This run uses the ASAP7 PDK with modified .lib files. The gates' delay, capacitance and power values were changed, so the results differ from those of the original ASAP7. The other PDK files (.lef, .gds, wire RC) are unchanged.

`src/rtl/hdb3_decoder.sv`:
```
// HDB3 receive decoder: strips V/B substitution pulses from ternary symbols, flags code errors.
// Latency 4 accepts; never stalls the line. Build with HDB3_DEC_ERR_CNT_EN for a saturating err_cnt.
module hdb3_decoder #(
  parameter int ERR_CNT_W = 16
) (
  input  logic                 clk,
  input  logic                 rst_n,
  input  logic                 in_valid,
  input  logic [1:0]           data_in,
  output logic                 data_out,
  output logic                 out_valid,
  output logic                 err,
  output logic [ERR_CNT_W-1:0] err_cnt
);

  logic [3:0] w;
  logic [3:0] w_nxt;
  logic [2:0] fill;
  logic [2:0] fill_nxt;
  logic [2:0] zrun;
  logic [2:0] zrun_nxt;
  logic       last_pol;
  logic       last_pol_nxt;
  logic       pol_seen;
  logic       pol_seen_nxt;
  logic       is_pulse;
  logic       is_illegal;
  logic       is_viol;
  logic       err_nxt;

  always_comb begin
    is_pulse     = (data_in == 2'b10) || (data_in == 2'b01);
    is_illegal   = (data_in == 2'b11);
    is_viol      = is_pulse && pol_seen && (data_in[1] == last_pol);
    w_nxt        = w;
    fill_nxt     = fill;
    zrun_nxt     = zrun;
    last_pol_nxt = last_pol;
    pol_seen_nxt = pol_seen;
    err_nxt      = 1'b0;

    if (in_valid) begin
      w_nxt = {w[2:0], 1'b0};
      if (fill != 3'd4) begin
        fill_nxt = fill + 3'd1;
      end
      if (is_pulse) begin
        zrun_nxt = 3'd0;
        if (is_viol) begin
          // Clearing the three shifted positions drops the B of a B00V group.
          w_nxt   = 4'b0000;
          err_nxt = w[0] | w[1];
        end else begin
          w_nxt[0]     = 1'b1;
          last_pol_nxt = data_in[1];
          pol_seen_nxt = 1'b1;
        end
      end else begin
        if (zrun != 3'd7) begin
          zrun_nxt = zrun + 3'd1;
        end
        err_nxt = is_illegal || (zrun == 3'd3);
      end
    end
  end

  always_ff @(posedge clk or negedge rst_n) begin
    if (!rst_n) begin
      w         <= 4'b0000;
      fill      <= 3'd0;
      zrun      <= 3'd0;
      last_pol  <= 1'b0;
      pol_seen  <= 1'b0;
      data_out  <= 1'b0;
      out_valid <= 1'b0;
      err       <= 1'b0;
    end else begin
      w         <= w_nxt;
      fill      <= fill_nxt;
      zrun      <= zrun_nxt;
      last_pol  <= last_pol_nxt;
      pol_seen  <= pol_seen_nxt;
      out_valid <= in_valid && (fill == 3'd4);
      err       <= err_nxt;
      if (in_valid) begin
        data_out <= w[3];
      end
    end
  end

`ifdef HDB3_DEC_ERR_CNT_EN
  logic [ERR_CNT_W-1:0] cnt;

  always_ff @(posedge clk or negedge rst_n) begin
    if (!rst_n) begin
      cnt <= '0;
    end else if (err_nxt && (cnt != {ERR_CNT_W{1'b1}})) begin
      cnt <= cnt + {{(ERR_CNT_W-1){1'b0}}, 1'b1};
    end
  end

  assign err_cnt = cnt;
`else
  assign err_cnt = '0;
`endif

endmodule
```
`config.mk`:
```
export PLATFORM = asap7
export DESIGN_NAME = hdb3_decoder
export DESIGN_NICKNAME = d
export VERILOG_FILES = /design/src/rtl/hdb3_decoder.sv
export SDC_FILE = /design/constraint.sdc
export NUM_CORES = 1
export LEC_CHECK = 0
export ABC_AREA = 1
export BUFFER_PORTS_ARGS = -buffer_cell BUFx3_ASAP7_75t_R
export CORE_UTILIZATION = 57
export CORNER = WC
export DETAILED_ROUTE_END_ITERATION = 8
export GPL_TIMING_DRIVEN = 0
export PLACE_DENSITY_LB_ADDON = 0.1
export SYNTH_ARGS = -nofsm -noshare
export SYNTH_HDL_FRONTEND = slang
export SYNTH_SLANG_ARGS = --single-unit
export WC_NLDM_LIB_FILES = /design/modified/asap7sc7p5t_AO_RVT_SS_nldm_211120.lib /design/modified/asap7sc7p5t_INVBUF_RVT_SS_nldm_220122.lib /design/modified/asap7sc7p5t_OA_RVT_SS_nldm_211120.lib /design/modified/asap7sc7p5t_SIMPLE_RVT_SS_nldm_211120.lib /design/modified/asap7sc7p5t_SEQ_RVT_SS_nldm_220123.lib
```
`constraint.sdc`:
```
# times in ps, capacitances in fF
create_clock -name clk -period 260 [get_ports clk]
set_clock_uncertainty 10 [all_clocks]
set_input_delay 26 -clock clk [delete_from_list [all_inputs] [get_ports clk]]
set_output_delay 26 -clock clk [all_outputs]
set_load 1 [all_outputs]
```
`asap7_excerpts/config.mk`:
```
# From asap7/config.mk (excerpt)
# A value set with ?= is a default, which the design's own settings replace.
export DONT_USE_CELLS          = *x1p*_ASAP7* *xp*_ASAP7*
export DONT_USE_CELLS          += SDF* ICG*
export IO_PLACER_H             ?= M4
export IO_PLACER_V             ?= M5
export PLACE_DENSITY ?= 0.60
export MIN_ROUTING_LAYER       ?= M2
export MIN_CLK_ROUTING_LAYER   ?= M4
export MAX_ROUTING_LAYER       ?= M7
```
`asap7_excerpts/tech.lef`:
```
# From asap7/lef/asap7_tech_1x_201209.lef (excerpt)
LAYER M2
  TYPE ROUTING ;
  DIRECTION HORIZONTAL ;
  WIDTH 0.018 ;
  PITCH 0.045 0.036 ;
END M2
LAYER M3
  TYPE ROUTING ;
  DIRECTION VERTICAL ;
  PITCH 0.036 ;
  WIDTH 0.018 ;
END M3
LAYER M4
  TYPE ROUTING ;
  DIRECTION HORIZONTAL ;
  PITCH 0.048 ;
  WIDTH 0.024 ;
END M4
LAYER M5
  TYPE ROUTING ;
  DIRECTION VERTICAL ;
  PITCH 0.048 ;
  WIDTH 0.024 ;
END M5
LAYER M6
  TYPE ROUTING ;
  DIRECTION HORIZONTAL ;
  PITCH 0.064 ;
  WIDTH 0.032 ;
END M6
LAYER M7
  TYPE ROUTING ;
  DIRECTION VERTICAL ;
  PITCH 0.064 ;
  WIDTH 0.032 ;
  TYPE ROUTING ;
  DIRECTION VERTICAL ;
END M7
# From asap7/lef/asap7sc7p5t_28_R_1x_220121a.lef (excerpt)
SITE asap7sc7p5t
  CLASS CORE ;
  SIZE 0.054 BY 0.270 ;
END asap7sc7p5t
```
`asap7_excerpts/setRC.tcl`:
```
# From asap7/setRC.tcl (excerpt)
# kohm/um and fF/um, for estimates until the routed wires are extracted.
set_layer_rc -layer M2 -resistance 4.62311E-02 -capacitance 1.84542E-01
set_layer_rc -layer M3 -resistance 3.63251E-02 -capacitance 1.53955E-01
set_layer_rc -layer M4 -resistance 2.03083E-02 -capacitance 1.89434E-01
set_layer_rc -layer M5 -resistance 1.93005E-02 -capacitance 1.71593E-01
set_layer_rc -layer M6 -resistance 1.18619E-02 -capacitance 1.76146E-01
set_layer_rc -layer M7 -resistance 1.25311E-02 -capacitance 1.47030E-01
set_wire_rc -signal -resistance 3.23151E-02 -capacitance 1.73323E-01
set_wire_rc -clock -resistance 5.13971E-02 -capacitance 1.44549E-01
```
`asap7_excerpts/modified/cells.lib`:
```
/* Modified .lib (not the original ASAP7 values) */
/* Excerpt of the modified library that the flow read. It holds, for a selection of cell families,
   the type with the most instances after synthesis of the first run. Some cells of the worst setup
   path after synthesis of the first run are included. Delay tables are given for some arcs of that
   path, cut to the rows and columns near its slews and loads. The other tables are samples, cut to
   their first index points. Units and nominal conditions, the same in each file, are given once.
   Other cells, attributes and tables are omitted. */
/* /design/modified/asap7sc7p5t_AO_RVT_SS_nldm_211120.lib (modified) */
library (asap7sc7p5t_AO_RVT_SS_nldm_211120) {
  delay_model : table_lookup;
  capacitive_load_unit (1,ff);
  leakage_power_unit : "1pW";
  time_unit : "1ps";
  voltage_unit : "1V";
  nom_voltage : 0.63;
  lu_table_template (delay_template_7x7_x1) {
    variable_1 : input_net_transition;
    variable_2 : total_output_net_capacitance;
  }
  cell (AO21x2_ASAP7_75t_R) {
    area : 0.10206;
    leakage_power () {
      value : 2552.93;
    }
    pin (Y) {
      direction : output;
      function : "(A1 * A2) + (B)";
      timing () {
        related_pin : "A1";
        timing_sense : positive_unate;
        timing_type : combinational;
        cell_rise (delay_template_7x7_x1) {
          index_1 ("5, 10, 20");
          index_2 ("1.44, 2.88, 5.76");
          values ( \
            "24.8946, 29.7843, 38.3445", \
            "26.0097, 30.8974, 39.4649", \
            "28.1653, 33.0324, 41.5962" \
          );
        }
      }
    }
    pin (A1) {
      direction : input;
      capacitance : 0.684887;
    }
    pin (A2) {
      direction : input;
      capacitance : 0.704482;
    }
    pin (B) {
      direction : input;
      capacitance : 0.705283;
    }
  }
}
/* /design/modified/asap7sc7p5t_INVBUF_RVT_SS_nldm_220122.lib (modified) */
library (asap7sc7p5t_INVBUF_RVT_SS_nldm_211120) {
  lu_table_template (delay_template_7x7_x1) {
    variable_1 : input_net_transition;
    variable_2 : total_output_net_capacitance;
  }
  power_lut_template (power_template_7x7_x1) {
    variable_1 : input_transition_time;
    variable_2 : total_output_net_capacitance;
  }
  cell (BUFx2_ASAP7_75t_R) {
    area : 0.0729;
    leakage_power () {
      value : 1489.86;
    }
    pin (Y) {
      direction : output;
      function : "A";
      internal_power () {
        related_pin : "A";
        rise_power (power_template_7x7_x1) {
          index_1 ("5, 10, 20");
          index_2 ("1.44, 2.88");
          values ( \
            "0.0807911, 0.0844709", \
            "0.0796742, 0.0832307", \
            "0.0772168, 0.0802306" \
          );
        }
      }
    }
    pin (A) {
      direction : input;
      capacitance : 0.481175;
    }
  }
  cell (BUFx3_ASAP7_75t_R) {
    area : 0.08748;
    pin (Y) {
      direction : output;
      function : "A";
      timing () {
        related_pin : "A";
        timing_sense : positive_unate;
        timing_type : combinational;
        cell_fall (delay_template_7x7_x1) {
          index_1 ("10, 20");
          index_2 ("1.44, 2.88, 5.76, 11.52");
          values ( \
            "22.2029, 25.0475, 29.7854, 38.179", \
            "25.2726, 28.1201, 32.8695, 41.2701" \
          );
        }
      }
    }
    pin (A) {
      direction : input;
      capacitance : 0.558322;
    }
  }
  cell (INVx1_ASAP7_75t_R) {
    area : 0.04374;
    leakage_power () {
      value : 714.23;
    }
    pin (Y) {
      direction : output;
      function : "!A";
      timing () {
        related_pin : "A";
        timing_sense : negative_unate;
        timing_type : combinational;
        cell_rise (delay_template_7x7_x1) {
          index_1 ("5, 10, 20");
          index_2 ("0.72, 1.44");
          values ( \
            "8.94243, 13.161", \
            "10.535, 14.7826", \
            "13.689, 18.0259" \
          );
        }
      }
    }
    pin (A) {
      direction : input;
      capacitance : 0.694519;
    }
  }
}
/* /design/modified/asap7sc7p5t_OA_RVT_SS_nldm_211120.lib (modified) */
library (asap7sc7p5t_OA_RVT_SS_nldm_211120) {
  lu_table_template (delay_template_7x7_x1) {
    variable_1 : input_net_transition;
    variable_2 : total_output_net_capacitance;
  }
  power_lut_template (power_template_7x7_x1) {
    variable_1 : input_transition_time;
    variable_2 : total_output_net_capacitance;
  }
  cell (OAI21x1_ASAP7_75t_R) {
    area : 0.11664;
    leakage_power () {
      value : 1794.66;
    }
    pin (Y) {
      direction : output;
      function : "(!A1 * !A2) + (!B)";
      timing () {
        related_pin : "A2";
        timing_sense : negative_unate;
        timing_type : combinational;
        cell_rise (delay_template_7x7_x1) {
          index_1 ("10, 20");
          index_2 ("0.72, 1.44");
          values ( \
            "10.8064, 13.8571", \
            "12.4826, 15.5483" \
          );
        }
      }
      internal_power () {
        related_pin : "B";
        when : "(!A1 * A2)";
        rise_power (power_template_7x7_x1) {
          index_1 ("5, 10");
          index_2 ("0.72, 1.44");
          values ( \
            "0.205647, 0.20822", \
            "0.201992, 0.204559" \
          );
        }
      }
    }
    pin (A1) {
      direction : input;
      capacitance : 0.966546;
    }
    pin (A2) {
      direction : input;
      capacitance : 0.821905;
    }
    pin (B) {
      direction : input;
      capacitance : 1.09751;
    }
  }
}
/* /design/modified/asap7sc7p5t_SIMPLE_RVT_SS_nldm_211120.lib (modified) */
library (asap7sc7p5t_SIMPLE_RVT_SS_nldm_211120) {
  lu_table_template (delay_template_7x7_x1) {
    variable_1 : input_net_transition;
    variable_2 : total_output_net_capacitance;
  }
  cell (AND2x2_ASAP7_75t_R) {
    area : 0.08748;
    leakage_power () {
      value : 2281.04;
    }
    pin (Y) {
      direction : output;
      function : "(A * B)";
    }
    pin (A) {
      direction : input;
      capacitance : 0.447496;
    }
    pin (B) {
      direction : input;
      capacitance : 0.490388;
    }
  }
  cell (AND2x4_ASAP7_75t_R) {
    area : 0.1458;
    pin (Y) {
      direction : output;
      function : "(A * B)";
      timing () {
        related_pin : "B";
        timing_sense : positive_unate;
        timing_type : combinational;
        cell_rise (delay_template_7x7_x1) {
          index_1 ("10, 20, 40");
          index_2 ("2.88, 5.76, 11.52");
          values ( \
            "20.7108, 24.8147, 32.0859", \
            "23.1466, 27.2373, 34.5152", \
            "27.644, 31.7267, 38.9973" \
          );
        }
      }
    }
    pin (A) {
      direction : input;
      capacitance : 0.952813;
    }
    pin (B) {
      direction : input;
      capacitance : 0.914873;
    }
  }
  cell (NAND2x1_ASAP7_75t_R) {
    area : 0.08748;
    leakage_power () {
      value : 1591.04;
    }
    pin (Y) {
      direction : output;
      function : "(!A) + (!B)";
      timing () {
        related_pin : "B";
        timing_sense : negative_unate;
        timing_type : combinational;
        cell_fall (delay_template_7x7_x1) {
          index_1 ("10, 20");
          index_2 ("0.72, 1.44, 2.88");
          values ( \
            "8.66368, 11.2717, 16.4198", \
            "11.0584, 14.0302, 19.1749" \
          );
        }
      }
    }
    pin (A) {
      direction : input;
      capacitance : 0.91565;
    }
    pin (B) {
      direction : input;
      capacitance : 0.9152;
    }
  }
  cell (NOR2x1_ASAP7_75t_R) {
    area : 0.08748;
    leakage_power () {
      value : 1447.21;
    }
    pin (Y) {
      direction : output;
      function : "(!A * !B)";
      timing () {
        related_pin : "A";
        timing_sense : negative_unate;
        timing_type : combinational;
        cell_rise (delay_template_7x7_x1) {
          index_1 ("5, 10, 20");
          index_2 ("0.72, 1.44, 2.88");
          values ( \
            "12.2713, 16.3634, 24.4583", \
            "13.7076, 17.83, 25.9582", \
            "16.1939, 20.3472, 28.5248" \
          );
        }
      }
    }
    pin (A) {
      direction : input;
      capacitance : 1.09064;
    }
    pin (B) {
      direction : input;
      capacitance : 1.10856;
    }
  }
  cell (OR2x2_ASAP7_75t_R) {
    area : 0.08748;
    leakage_power () {
      value : 1481.14;
    }
    pin (Y) {
      direction : output;
      function : "(A) + (B)";
      timing () {
        related_pin : "B";
        timing_sense : positive_unate;
        timing_type : combinational;
        cell_fall (delay_template_7x7_x1) {
          index_1 ("10, 20, 40");
          index_2 ("1.44, 2.88");
          values ( \
            "21.9427, 25.1282", \
            "23.6649, 26.8578", \
            "27.4721, 30.6398" \
          );
        }
      }
    }
    pin (A) {
      direction : input;
      capacitance : 0.41627;
    }
    pin (B) {
      direction : input;
      capacitance : 0.428402;
    }
  }
  cell (TIEHIx1_ASAP7_75t_R) {
    area : 0.04374;
    leakage_power () {
      value : 1.28651;
    }
    pin (H) {
      direction : output;
      function : "1";
    }
  }
  cell (XOR2x2_ASAP7_75t_R) {
    area : 0.16038;
    leakage_power () {
      value : 4344.82;
    }
    pin (Y) {
      direction : output;
      function : "(A * !B) + (!A * B)";
      timing () {
        related_pin : "A";
        timing_sense : positive_unate;
        timing_type : combinational;
        when : "!B";
        cell_rise (delay_template_7x7_x1) {
          index_1 ("5, 10, 20");
          index_2 ("1.44, 2.88, 5.76");
          values ( \
            "33.6925, 39.92, 50.65", \
            "35.1781, 41.3923, 52.1147", \
            "37.7373, 43.9513, 54.6565" \
          );
        }
      }
    }
    pin (A) {
      direction : input;
      capacitance : 0.89809;
    }
    pin (B) {
      direction : input;
      capacitance : 0.955225;
    }
  }
}
/* /design/modified/asap7sc7p5t_SEQ_RVT_SS_nldm_220123.lib (modified) */
library (asap7sc7p5t_SEQ_RVT_SS_nldm_220123) {
  lu_table_template (delay_template_7x7) {
    variable_1 : input_net_transition;
    variable_2 : total_output_net_capacitance;
  }
  power_lut_template (passive_power_template_7x1) {
    variable_1 : input_transition_time;
  }
  cell (DFFASRHQNx1_ASAP7_75t_R) {
    area : 0.37908;
    leakage_power () {
      value : 4324.74;
    }
    pin (QN) {
      direction : output;
      function : "IQN";
      timing () {
        related_pin : "CLK";
        timing_sense : non_unate;
        timing_type : rising_edge;
        cell_fall (delay_template_7x7) {
          index_1 ("5, 10");
          index_2 ("0.72, 1.44");
          values ( \
            "44.1899, 49.3341", \
            "45.1976, 50.3534" \
          );
        }
      }
    }
    pin (CLK) {
      direction : input;
      capacitance : 0.377564;
      internal_power () {
        when : "(!D * !RESETN * !SETN * !QN)";
        rise_power (passive_power_template_7x1) {
          index_1 ("5, 10");
          values ( \
            "0.180428, 0.179092" \
          );
        }
      }
    }
    pin (D) {
      direction : input;
      capacitance : 0.459196;
    }
    pin (RESETN) {
      direction : input;
      capacitance : 0.612502;
    }
    pin (SETN) {
      direction : input;
      capacitance : 0.892977;
    }
    ff (IQN,IQNN) {
      clear : "!SETN";
      clocked_on : "CLK";
      next_state : "!D";
      preset : "!RESETN";
    }
  }
}
```
(results with the modified .lib)
Word level (Yosys, flattened, before mapping)
Index checks and enable logic that the tools add are counted.
Widths: inputs -> output; s select.
{ "totals": {"out_inout_bits": 19, "regBits": 15, "elab_cells": 37, "inputBits": 5} }
{ "op_classes": {"n_reduce_logical": 9, "eq_ne": 8, "n_mux": 8, "bitwise_logic": 2, "add_sub_neg": 2} }
{ "ops": {"columns": ["cell", "n"], "rows": [
  ["$mux 3", 3],
  ["$add 3x1->3 const B", 2],
  ["$ne 3x3->1 const B", 2],
  ["$eq 2x2->1 const B", 2],
  ["$mux 1", 4],
  ["$mux 4", 1],
  ["$reduce_and 2->1", 2],
  ["$eq 3x2->1 const B", 1],
  ["$eq 3x3->1 const B", 1],
  ["$logic_and 1x1->1", 3],
  ["$reduce_and 3->1", 1],
  ["$eq 2x1->1 const B", 1],
  ["$logic_or 1x1->1", 2],
  ["$reduce_bool 2->1", 1],
  ["$eq 1x1->1", 1],
  ["$not 1->1", 1],
  ["$or 1x1->1", 1]
]} }

Logic depth before layout (Yosys ltp)
Gate-level depths: netlist of the first run.
{ "logic_depth": {"depth_word": 7, "depth_mapped": 6, "ltp_nobuf": 5} }

Least setup slack after synthesis of the first run
Ideal clock, no wire load.
{ "synth_path": {"kind": "reg-to-reg", "start": "register zrun[0]", "end": "register err", "path_slack_ps": 83.0, "n_path_buf": 1, "arrival_ps": 149.2, "path_stages_with_launch": 7, "synth_period_minus_slack_ps": 177.0, "t_required_ps": 232.2, "setup_time_ps": 17.8, "path_cell_list": "DFFASRHQNx1 BUFx3 OR2x2 OAI21x1 NAND2x1 OAI21x1 AND2x4"} }
{ "synth_between": {"elab_chain_len": 4} }
{ "synth_rtl": {"columns": ["element", "line_no", "source"], "rows": [
  ["from (decl)", "20", "logic [2:0] zrun;"],
  ["from (signal assigned)", "80", "zrun <= zrun_nxt;"],
  ["$eq 3x2->1", "62", "err_nxt = is_illegal || (zrun == 3'd3);"],
  ["$logic_or 1x1->1", "62", null],
  ["$mux 1", "47", "if (is_pulse) begin"],
  ["$mux 1", "42", "if (in_valid) begin"],
  ["net err_nxt", "29", "logic err_nxt;"],
  ["to (signal assigned)", "84", "err <= err_nxt;"],
  ["to (decl)", "12", "output logic err,"]
]} }
The timed path passes the listed nets, and every way through them passes these cells.
A chain may end at the register's enable or synchronous reset.

Final worst setup path of the first run
Ends and elaborated chain as after synthesis.

The excerpt's cells in the synthesized netlist of the first run
{ "synth_cells_by_type": {"columns": ["cell_type", "n", "total_area_um2"], "rows": [
  ["BUFx2", 16, 1.166],
  ["DFFASRHQNx1", 15, 5.686],
  ["OAI21x1", 15, 1.750],
  ["INVx1", 10, 0.437],
  ["NOR2x1", 9, 0.787],
  ["NAND2x1", 5, 0.437],
  ["OR2x2", 5, 0.437],
  ["AO21x2", 3, 0.306],
  ["AND2x2", 3, 0.262],
  ["XOR2x2", 2, 0.321],
  ["AND2x4", 2, 0.292],
  ["BUFx3", 1, 0.087],
  ["TIEHIx1", 1, 0.044],
  ["types not in the excerpt (10)", 12, 1.166],
  ["total", 99, 13.180]
]} }

Cell delays on the worst setup path before layout of the first run
Ideal clock, no wire load.
{ "synth_path_start": {"kind": "reg-to-reg", "launch_clk_at_ps": 0.0} }
{ "synth_path_arcs": {"columns": ["cell_type", "arc", "edges", "input_transition_ps", "fanout", "output_load_fF", "arc_delay_ps"], "rows": [
  ["DFFASRHQNx1", "CLK to QN", "rise to fall", 0.0, 1, 0.56, 42.0],
  ["BUFx3", "A to Y", "fall to fall", 18.1, 6, 4.46, 30.1],
  ["OR2x2", "B to Y", "fall to fall", 18.7, 3, 2.46, 25.7],
  ["OAI21x1", "A2 to Y", "fall to rise", 13.8, 1, 0.92, 12.3],
  ["NAND2x1", "B to Y", "rise to fall", 17.3, 1, 1.10, 11.9],
  ["OAI21x1", "B to Y", "fall to rise", 15.4, 1, 0.91, 8.2],
  ["AND2x4", "B to Y", "rise to rise", 16.9, 1, 0.46, 18.9]
]} }
{ "synth_path_end": {"arrival_ps": 149.2, "t_required_ps": 232.2, "path_slack_ps": 83.0} }

(results with the modified .lib)
==> results.md, run 1 <==
* Status: finished clean
* Cell type contributing the most total cell area after synthesis: DFFASRHQNx1
* Via count of the first global-routing pass at ~800
* Area of the core at between 20 and 25 um2
* Maximum level of the CTS H-tree at 1
* Area share of fa/ha/maj cells after synthesis at 0%
* GRT Total Usage at 5.721%
* Total of endpoints with negative setup slack in the final report at 0
* Achievable Freq at between 5000 and 6000 MHz
* Later-pin clock latency in the skew report at roughly 50 ps
* Fraction of layout instances using a drive strength above 1 at a little over a third
* HPWL Detailed at between 150 and 200 um
* Sum of overflow across all layers after global routing at 0
* Clk slew on worst S/H paths at between 20 and 30 ps
* Cell area after synthesis at around 13 um2
* Worst Min Path Start: data_in[0]
* Die boundary height at 6.808 um
* Ports at 24
* Number of hold violations in the final report at 0
* Wire length of the first global-routing pass at 330 um
* Type of destination of the critical path: flip-flop
* Area Overhead vs Synth at 25.67%
* Number of clock sinks seen by CTS at 15
* Time the worst path needs with I/O delays and setup at about 180 ps
* Die Area at 46.35 um2
* Die extent in x at a little under 7 um
* Final design utilization at about three quarters
* Post-route total power at 150.9 uW
* Inserted Diodes at 0
* DRT Pass-1 Iters at 2
* Area of the multi-input gates at between 5 and 6 um2
* Number of max-cap violations at 0
* Filler Cell Count at roughly 120
* Data required, critical path at roughly 280 ps
* Root buf cell: BUFx2
* Total of buffers placed on input and output ports at 7
* Area post-placement at ~16 um2
* Number of library cell types mapped by synthesis at 23
* Amount of wire on M3 after detailed routing at around 90 um
* Reg2reg path depth at 6
* Xor-xnor portion of the synthesized cell area at under 10%
* YS warnings at 1
* Maximum vdd drop at 4004 uV
* Sequential area share after synthesis at ~43%
* Maximum number of pins on one net before global-route repair at 16
* Synthesized-area fraction occupied by and/or/nand/nor cells at 20.35%
* Starting density of the core at between 60% and 70%
* Combinational family with the most area after synthesis: simple AND/OR/NAND/NOR gates
* Start-to-end type of the worst setup path: flip-flop to flip-flop
* Transition at the pin with the smallest max-transition slack at between 70 and 80 ps
* Num CTS Buffers at 3
* Total negative setup slack at 0 ps
* Post-CTS Setup Bufs at 0
* Worst Hold Class: primary input to flip-flop
* FP Rows at 17
* Wire length on M2 at around 63 um
* Post-synthesis instance total at a little under 100
* Top fanout value on the critical path at 6
* Synth top area cells: DFFASRHQNx1, OAI21x1, BUFx2, NOR2x1, INVx1
* Final std cell area, no fill at 16.56 um2
* Number of register bits inferred by synthesis at 15
* M4 wire length at 22 um
* Final weighted congestion of routability-driven global placement at between 0.4 and 0.5
* Worst R2R Setup Slack at about 75 ps
* Slew Limit Headroom at just under 80%
* Number of cells traversed by the worst hold path at 5
* Final routed wirelength across all metal layers at about 190 um
* Crit Reg-Reg Endpoint: err$_DFF_PN0_
* Post-detailed-route via-to-cell ratio at roughly 4.7
* PD cells at 9110 mW/mm2
* Final net count at roughly 150
* Arrival time worst endpoint at 208 ps
* Startpoint Class: flip-flop
* R2R Path Start: zrun[0]$_DFFE_PN0P_
* WL/cell at 1.074 um
* Portion of synthesized cell area occupied by the leading cell type at a little over two fifths
* CTS Buffer Depth at 2
* Residual antenna-violating net count after detailed routing at 0
* DRC violation total after the first TritonRoute iteration at 7
* Final number of max-transition violations at 0
* Routed vias at 819
* Mean area per synthesized cell at ~0.13 um2
* Share of the clock period used by the worst path after layout at between 70 and 80%
* Hold path endpoint: last_pol$_DFFE_PN0P_
* Setup repair after global routing missed its margin: no
* Leakage at approximately 160 nW
* TritonCTS clock tree: built
* Post-synthesis compound-gate area fraction at about a fifth
* Flip-flop and latch area at about 5.7 um2
* Residual DRC count at 0
==> layer usage <==
metal  share of wire, %  up-vias  track usage, %
M1                    -      344               -
M2                   33      409           11.63
M3                   48       49           11.13
M4                   12       17           2.669
M5                  6.3        0           2.829
M6                    0        0               0
M7                    0        -               0
==> layout make-up <==
class / count / share of cell area (%)
sequential: 15 / 34.33
multi-input combinational: 52 / 33.01
buffer: 18 / 8.275
tie: 31 / 8.187
tap: 34 / 5.986
timing repair buffer: 10 / 5.018
inverter: 12 / 3.433
clock buffer: 4 / 1.761
==> synthesized netlist by cell type, drive strengths merged <==
library cell,count
OAI22,1
AO21,6
AND3,1
AND2,5
XOR2,2
NOR2,10
INV,12
OR2,5
OAI21,15
DFFASRHQN,15
TIELO,1
NAND2,6
TIEHI,1
BUF,18
OR3,1
==> critical path: stages (launching register included) <==
cell	delay, ps
DFFASRHQNx1	49
BUFx3	31
OR2x2	27
OAI21x1	13
NAND2x1	12
OAI21x1	8
AND2x4	19
==> how the worst max path moves through the flow <==
stage	cells past startpoint	slack, ps	start	to
after floorplan	6	83	zrun[0]$_DFFE_PN0P_	err$_DFF_PN0_
after global placement	6	80	zrun[0]$_DFFE_PN0P_	err$_DFF_PN0_
after detailed placement	6	79	zrun[0]$_DFFE_PN0P_	err$_DFF_PN0_
after CTS	6	74	zrun[0]$_DFFE_PN0P_	err$_DFF_PN0_
after global routing	6	68	zrun[0]$_DFFE_PN0P_	err$_DFF_PN0_
final	6	75	zrun[0]$_DFFE_PN0P_	err$_DFF_PN0_
==> stage by stage <==
stage	cells	worst slack (ps)	hold slack, ps
after floorplan	128	83.03	0.4635
after global placement	169	80.28	29.42
after detailed placement	169	79.49	30.06
after CTS	176	73.98	11.26
after global routing	176	67.92	12.74
final	176	75.06	13.02
==> timing repair <==
item / 4_1_cts / 5_1_grt
resized for setup: 0 / 0
hold buffers: 3 / 0
hold endpoints to repair: 16 / 0
==> registers in the layout, summed over array words and instances, names as in the netlist <==
signal	count
fill	3
out_valid	1
last_pol	1
pol_seen	1
data_out	1
zrun	3
err	1
w	4
==> cells by family after synthesis <==
kind of cell	Yosys count
AO/OA/AOI/OAI	22
AND/OR/NAND/NOR	28
flip-flops	15
XOR/XNOR	2
other	2
buffers and inverters	30
==> power breakdown <==
group          switching (mW)  leakage (nW)  internal [mW]
registers              0.0144          35.7         0.0536
clock network          0.0142          2.98        0.00718
logic                  0.0336           124         0.0277
total                  0.0623           162         0.0885
==> cells in the final DEF, fill, tap and decap left out <==
| cell | count |
|---|---|
| INVx1 | 10 |
| AO21x2 | 3 |
| TIELOx1 | 16 |
| OAI22x1 | 1 |
| AND2x4 | 2 |
| NOR2x1 | 9 |
| INVx2 | 1 |
| BUFx3 | 8 |
| OR2x2 | 5 |
| XOR2x2 | 2 |
| DFFASRHQNx1 | 15 |
| AND3x1 | 1 |
| AND2x2 | 3 |
| TIEHIx1 | 15 |
| BUFx4f | 1 |
| INVx3 | 1 |
| OR3x1 | 1 |
| NAND2x1 | 5 |
| BUFx2 | 23 |
| NAND2x2 | 1 |
| AO21x1 | 3 |
| OAI21x1 | 15 |
| NOR2x2 | 1 |
Power figures use the tool's default switching activity.
==> run 2: changes to the inputs <==
- CORE_UTILIZATION: 57 -> 53
- clock period: 260 -> 180 ps (I/O delays scaled with it)
(results with the modified .lib)
==> run 2 against run 1 <==
Global-route usage decreased by 0.71 points; die area up 5.3%; maximum frequency increased by 5.6%; combinational power grew 51%; design area is 2.2% higher; worst setup slack worse by 70 ps; first-iteration DRC count grew 140%.
==> results.md, run 2 (synthesis gave the netlist of run 1 again) <==
* Relative contribution of the clock network to total power at 17.6% (+3.4 points)
* TritonCTS clock tree: built
* Dominant delay contributor by cell family on the critical path: flip-flops
* Final routed wirelength across all metal layers at 183 um (-3.2%)
* Arrival time worst endpoint at 202 ps (-6 ps)
* Largest register by flop count: w
* Residual antenna-violating net count after detailed routing at 0 (unchanged)
* Wire length of the first global-routing pass at 314 um (-4.8%)
* Final design utilization at 70.88% (-5.1 points)
* Time the worst path needs with I/O delays and setup at 175.2 ps (-9.767 ps)
* Leading registers by flop count: w: 4 flops, fill: 3 flops, zrun: 3 flops
* CTS-repair resized insts at 0 (unchanged)
* Worst Hold Class: primary input to flip-flop
* Sw frac at 39.57% (-1.7 points)
* Final net count at 150 (+1.4%)
* Achievable Freq at 5709 MHz (+5.6%)
* Amount of wire on M3 after detailed routing at 85 um (-5.6%)
* Start point of the critical path: fill[0]$_DFFE_PN0P_
* Number of max-cap violations at 0 (unchanged)
* Root buf cell: BUFx2
* Maximum number of pins on one net before global-route repair at 16 (unchanged)
* Ports at 24 (unchanged)
* Start-to-end type of the worst setup path: flip-flop to flip-flop
* Combinational fraction of design power at 40.0% (-0.7 points)
* Internal power at 139.4 uW (+58%)
* Maximum level of the CTS H-tree at 1 (unchanged)
* Longest individual stage delay on the worst path at 67 ps (+18 ps)
* Most frequent cells in the layout: BUFx2, TIELOx1, OAI21x1, DFFASRHQNx1, TIEHIx1
* HPWL Detailed at 152.9 um (-3.2%)
* Wire length on M2 at 67 um (+6.3%)
* Share of the clock period used by the worst path after layout at 97.32% (+26 points)
* Final number of max-transition violations at 0 (unchanged)
* Area Overhead vs Synth at 28.43%
* Worst path depth at 3 (-3)
* DRC violation total after the first TritonRoute iteration at 17 (+10)
* Via count of the first global-routing pass at 797 (-1.8%)
* Routed vias at 818 (-0.12%)
* Maximum vdd drop at 6865 uV (+71%)
* Final std cell area, no fill at 16.93 um2 (+2.2%)
* Fraction of layout instances using a drive strength above 1 at 36.81% (+0.89 points)
* Starting density of the core at 55.19% (-5.2 points)
* Reg2reg path depth at 3 (-3)
* Area of the core at 23.88 um2 (+9.5%)
* CTS Buffer Depth at 2 (unchanged)
* Worst path cell trace: NOR2x2, NAND2x1, XOR2x2
* Setup repair after global routing missed its margin: yes
* R2R Path Start: fill[0]$_DFFE_PN0P_
* Leading cell type in the layout, fill and taps excluded: BUFx2
* FP Rows at 18 (+1)
* Flip-flop count of the largest register, all copies and words added at 4 (unchanged)
* Number of hold violations in the final report at 0 (unchanged)
* GRT Total Usage at 5.013% (-0.71 points)
* Num CTS Buffers at 3 (unchanged)
* Status: finished clean
* Post-detailed-route via-to-cell ratio at 4.544 (-2.3%)
* Number of clock sinks seen by CTS at 15 (unchanged)
* Later-pin clock latency in the skew report at 50 ps (about the same)
* Residual DRC count at 0 (unchanged)
* Final weighted congestion of routability-driven global placement at 0.4930 (+0.98%)
* Clk slew on worst S/H paths at 32 ps (+3 ps)
* Register share of total power at 42.4% (-2.7 points)
* Leakage at 167.0 nW (+2.9%)
* Total of buffers placed on input and output ports at 7 (unchanged)
* Startpoint Class: flip-flop
* Data required, critical path at 207 ps (-77 ps)
* PD cells at 13650 mW/mm2 (+50%)
* M4 wire length at 20 um (-9.1%)
* Slew Limit Headroom at 77.35% (+0.21 points)
* Highest-delay cell along the critical path: DFFASRHQNx1
* Top fanout value on the critical path at 3 (-3)
* Worst hold slack at 2.533 ps (-10.49 ps)
* Buffer and inverter count on the worst path at 0 (-1)
* Die boundary height at 6.986 um (+2.6%)
* DRT Pass-1 Iters at 2 (unchanged)
* Transition at the pin with the smallest max-transition slack at 72.49 ps (-0.6870 ps)
* Die Area at 48.80 um2 (+5.3%)
* Sum of overflow across all layers after global routing at 0 (unchanged)
* WL/cell at 1.017 um (-5.3%)
* Area post-placement at 16.11 um2 (+0.36%)
* Inserted Diodes at 0 (unchanged)
* Worst Min Path Start: data_in[0]
* Highest metal layer with signal wires: M5
* Filler Cell Count at 132 (+15%)
* Total of endpoints with negative setup slack in the final report at 0 (unchanged)
* Net switching power figure at 91.40 uW (+47%)
* Die extent in x at 6.986 um (+2.6%)
* Number of cells traversed by the worst hold path at 5 (unchanged)
* Type of destination of the critical path: flip-flop
==> run 2: changes by cell type in the layout (fill, tap and decap cells not counted), sizes merged <==
cell	delta
BUF	+2
==> run 2: tightest hold or removal path: stages <==
cell and delay (ps):
BUFx3 21, OAI21x1 13, OAI21x1 9, OAI21x1 11, OAI21x1 6
==> run 2: through the flow <==
| step | setup WS, ps | cells | total power [mW] | TNS (ps) |
|---|---|---|---|---|
| floorplan | 3.026 | 128 | 0.1731 | 0 |
| global placement | -1.077 | 171 | 0.1840 | -1.077 |
| detailed placement | -2.092 | 171 | 0.1862 | -2.092 |
| CTS | 0.2801 | 177 | 0.2252 | 0 |
| global route | -2.450 | 180 | 0.2418 | -2.450 |
| finish | 4.828 | 180 | 0.2310 | 0 |
==> run 2: final cells by class <==
cell class	instances	area, um2	share of cell area [%]
plain buffers	17	1.283	7.580
clock buffers	4	0.4228	2.498
inverters	12	0.5686	3.359
multi-input cells	52	5.468	32.30
flip-flops and latches	15	5.686	33.59
well taps	36	1.050	6.202
tie cells	31	1.356	8.010
repair buffers	13	1.094	6.460
==> run 2: metal layers <==
layer / track usage [%] / up-vias
M7: 0 / -
M6: 0 / 0
M5: 2.326 / 0
M4: 2.696 / 15
M3: 9.634 / 48
M2: 10.13 / 407
M1: - / 348
==> run 2: worst paths after layout <==
kind / end / slack (ps)
min: last_pol$_DFFE_PN0P_ / 3
max reg2reg: fill[2]$_DFFE_PN0P_ / 5
max: fill[2]$_DFFE_PN0P_ / 5
min reg2reg: w[0]$_DFFE_PN0P_ / 37
max in group asynchronous: pol_seen$_DFFE_PN0P_ / 133
min in group asynchronous: err$_DFF_PN0_ / 9
==> run 2: timing repair <==
action,in CTS,in global routing
setup endpoints to repair,1,2
setup buffers,0,3
hold buffers,3,0
endpoints found under the hold margin,16,0
pin swaps,0,1
==> run 2: power by group through the flow <==
| stage | clock, mW | combinational [mW] | sequential, mW |
|---|---|---|---|
| 2_1_floorplan | 0 | 0.0760 | 0.0972 |
| 3_3_place_gp | 0 | 0.0855 | 0.0985 |
| 3_5_place_dp | 0 | 0.0872 | 0.0990 |
| 4_1_cts | 0.0413 | 0.0827 | 0.101 |
| 5_1_grt | 0.0438 | 0.0984 | 0.0995 |
| 6_report | 0.0406 | 0.0925 | 0.0979 |
==> run 3: changes to the inputs <==
- CORE_UTILIZATION: 53 -> 55
- CTS_BUF_LIST: default -> BUFx2_ASAP7_75t_R BUFx4_ASAP7_75t_R BUFx8_ASAP7_75t_R
- HOLD_SLACK_MARGIN: default -> 12.0
- clock period: 180 -> 174 ps (I/O delays scaled with it)
(results with the modified .lib)
==> run 3 against run 2 <==
Clock power down 18%; sequential share of layout area shrank 1.3 points; via count grew 12%; critical path depth is the same; flip-flop and latch count did not move; largest power group is now combinational cells; final cell count grew 3.9%; highest routed layer unchanged; die area down 2.6%; worst hold slack better by 18 ps; global-route usage grew 0.72 points; routed wire length grew 16%; core utilization is 7.9 points higher; power up 4.9%.
==> results.md, run 3 (synthesis gave the netlist of run 1 again) <==
* Wire length on M2 at 72 um (+7.5%)
* Residual DRC count at 0 (unchanged)
* Maximum vdd drop at 9031 uV (+32%)
* Number of hold violations in the final report at 0 (unchanged)
* Worst Hold Class: primary input to flip-flop
* Buffer and inverter count on the worst path at 0 (unchanged)
* Later-pin clock latency in the skew report at 52 ps (+2 ps)
* Worst R2R Setup Slack at 2 ps (-3 ps)
* R2R Path Start: fill[0]$_DFFE_PN0P_
* Post-placement worst setup slack at -6.085 ps (-3.993 ps)
* Die boundary height at 6.895 um (-1.3%)
* Number of cells traversed by the worst hold path at 5 (unchanged)
* Arrival time worst endpoint at 201 ps (about the same)
* Setup slack of the critical path after layout at 1.607 ps (-3.222 ps)
* Top fanout value on the critical path at 3 (unchanged)
* Final net count at 159 (+6.0%)
* Most frequent cells in the layout: BUFx2, TIELOx1
* Wire length of the first global-routing pass at 349 um (+11%)
* Largest register by flop count: w
* Number of max-cap violations at 0 (unchanged)
* Final number of max-transition violations at 0 (unchanged)
* Crit Reg-Reg Endpoint: fill[2]$_DFFE_PN0P_
* Final routed wirelength across all metal layers at 213 um (+16%)
* HPWL Detailed at 162.7 um (+6.4%)
* Fraction of layout instances using a drive strength above 1 at 42.48% (+5.7 points)
* Inserted Diodes at 0 (unchanged)
* Time the worst path needs with I/O delays and setup at 172.4 ps (-2.778 ps)
* Num CTS Buffers at 3 (unchanged)
* Hold path endpoint: zrun[2]$_DFFE_PN0P_
* Maximum number of pins on one net before global-route repair at 16 (unchanged)
* Post-detailed-route via-to-cell ratio at 4.882 (+7.4%)
* Number of clock sinks seen by CTS at 15 (unchanged)
* Leading registers by flop count: w: 4 flops, fill: 3 flops, zrun: 3 flops
* Residual antenna-violating net count after detailed routing at 0 (unchanged)
* Leakage at 178.4 nW (+6.8%)
* PD cells at 13780 mW/mm2 (+0.99%)
* Dominant delay contributor by cell family on the critical path: flip-flops
* Worst path cell trace: NOR2x2, NAND2x1, XOR2x2
* Highest-delay cell along the critical path: DFFASRHQNx1
* CTS Buffer Depth at 2 (unchanged)
* Die extent in x at 6.895 um (-1.3%)
* Routed vias at 913 (+12%)
* Via count of the first global-routing pass at 841 (+5.5%)
* Startpoint Class: flip-flop
* Type of destination of the critical path: flip-flop
* Root buf cell: BUFx2
* DRC violation total after the first TritonRoute iteration at 20 (+3)
* Achievable Freq at 5801 MHz (+1.6%)
* Maximum level of the CTS H-tree at 1 (unchanged)
* M4 wire length at 15 um (-25%)
* Leading cell type in the layout, fill and taps excluded: BUFx2
* Area Overhead vs Synth at 33.41%
* Ports at 24 (unchanged)
* TritonCTS clock tree: built
* Amount of wire on M3 after detailed routing at 115 um (+35%)
* Die Area at 47.54 um2 (-2.6%)
* Longest individual stage delay on the worst path at 67 ps (about the same)
* Share of the clock period used by the worst path after layout at 99.08% (+1.8 points)
* Total of endpoints with negative setup slack in the final report at 0 (unchanged)
* Worst Min Path Start: in_valid
* Transition at the pin with the smallest max-transition slack at 73.62 ps (+1.134 ps)
* Data required, critical path at 203 ps (-4 ps)
* Clk slew on worst S/H paths at 33 ps (about the same)
* DRT Pass-1 Iters at 2 (unchanged)
* Sum of overflow across all layers after global routing at 0 (unchanged)
* FP Rows at 17 (-1)
* Flip-flop count of the largest register, all copies and words added at 4 (unchanged)
* Slew Limit Headroom at 76.99% (-0.35 points)
* Start-to-end type of the worst setup path: flip-flop to flip-flop
* GRT Total Usage at 5.738% (+0.72 points)
* Post-route total power at 242.3 uW (+4.9%)
* Starting density of the core at 59.08% (+3.9 points)
* Area of the core at 22.31 um2 (-6.6%)
* Final weighted congestion of routability-driven global placement at 0.5010 (+1.6%)
* Total of buffers placed on input and output ports at 7 (unchanged)
* Status: finished clean
* Reg2reg path depth at 3 (unchanged)
* WL/cell at 1.139 um (+12%)
==> run 3: cell count changes in the layout (fill, tap and decap cells not counted), sizes merged <==
cell and change:
BUF +8, INV +1
==> run 3: timing repair <==
action,CTS,global route
gates resized for setup,1,3
hold buffers,6,1
pin swaps,5,0
endpoints found under the hold margin,22,1
setup buffers,7,1
setup endpoints to repair,4,5
==> run 3: power by group <==
| part | total [mW] | switching [mW] | internal, mW |
|---|---|---|---|
| sequential | 0.101 | 0.0212 | 0.0799 |
| combinational | 0.108 | 0.0557 | 0.0522 |
| clock | 0.0332 | 0.0243 | 0.00884 |
| total | 0.242 | 0.101 | 0.141 |
==> run 3: worst max-delay path by stage <==
stage | cells past startpoint | end | startpoint | slack, ps
global placement | 6 | err$_DFF_PN0_ | zrun[0]$_DFFE_PN0P_ | -5
finish | 3 | fill[2]$_DFFE_PN0P_ | fill[0]$_DFFE_PN0P_ | 2
CTS | 6 | err$_DFF_PN0_ | zrun[0]$_DFFE_PN0P_ | -7
detailed placement | 6 | err$_DFF_PN0_ | zrun[0]$_DFFE_PN0P_ | -6
floorplan | 6 | err$_DFF_PN0_ | zrun[0]$_DFFE_PN0P_ | -2
global route | 3 | fill[2]$_DFFE_PN0P_ | fill[0]$_DFFE_PN0P_ | -0.01
==> run 3: worst register-to-register path, delay by kind of cell (launching register included) <==
kind	cells	stage delay, ps
simple gates	2	32
flops	1	67
xor+xnor	1	50
==> run 3: cell type report <==
type | count | area, um2
buffer | 17 | 1.283
clock buffer | 3 | 0.2187
clock inverter | 1 | 0.05832
fill | 124 | 4.724
inverter | 12 | 0.6124
multi-input combinational | 52 | 5.555
sequential | 15 | 5.686
tap | 34 | 0.9914
tie | 31 | 1.356
timing repair buffer | 22 | 1.823
==> run 3: stage by stage <==
step	setup TNS [ps]	hold slack [ps]	utilization, %	instance area (um2)	std cells
global placement	-8.953	21.88	72.22	16.11	169
global route	-0.01370	22.21	78.82	17.58	187
finish	0	20.52	78.82	17.58	187
floorplan	-1.658	-8.137	-	14.51	128
CTS	-7.750	13.32	78.56	17.53	186
detailed placement	-14.81	21.77	72.22	16.11	169
==> run 3: metal layers <==
metal  up-vias  GRT usage, %  part of all wire (%)
M1         366             -                     -
M2         481         10.81                    34
M3          47         12.35                    54
M4          19         1.458                   7.0
M5           0         3.327                   4.7
M6           0             0                     0
M7           -             0                     0
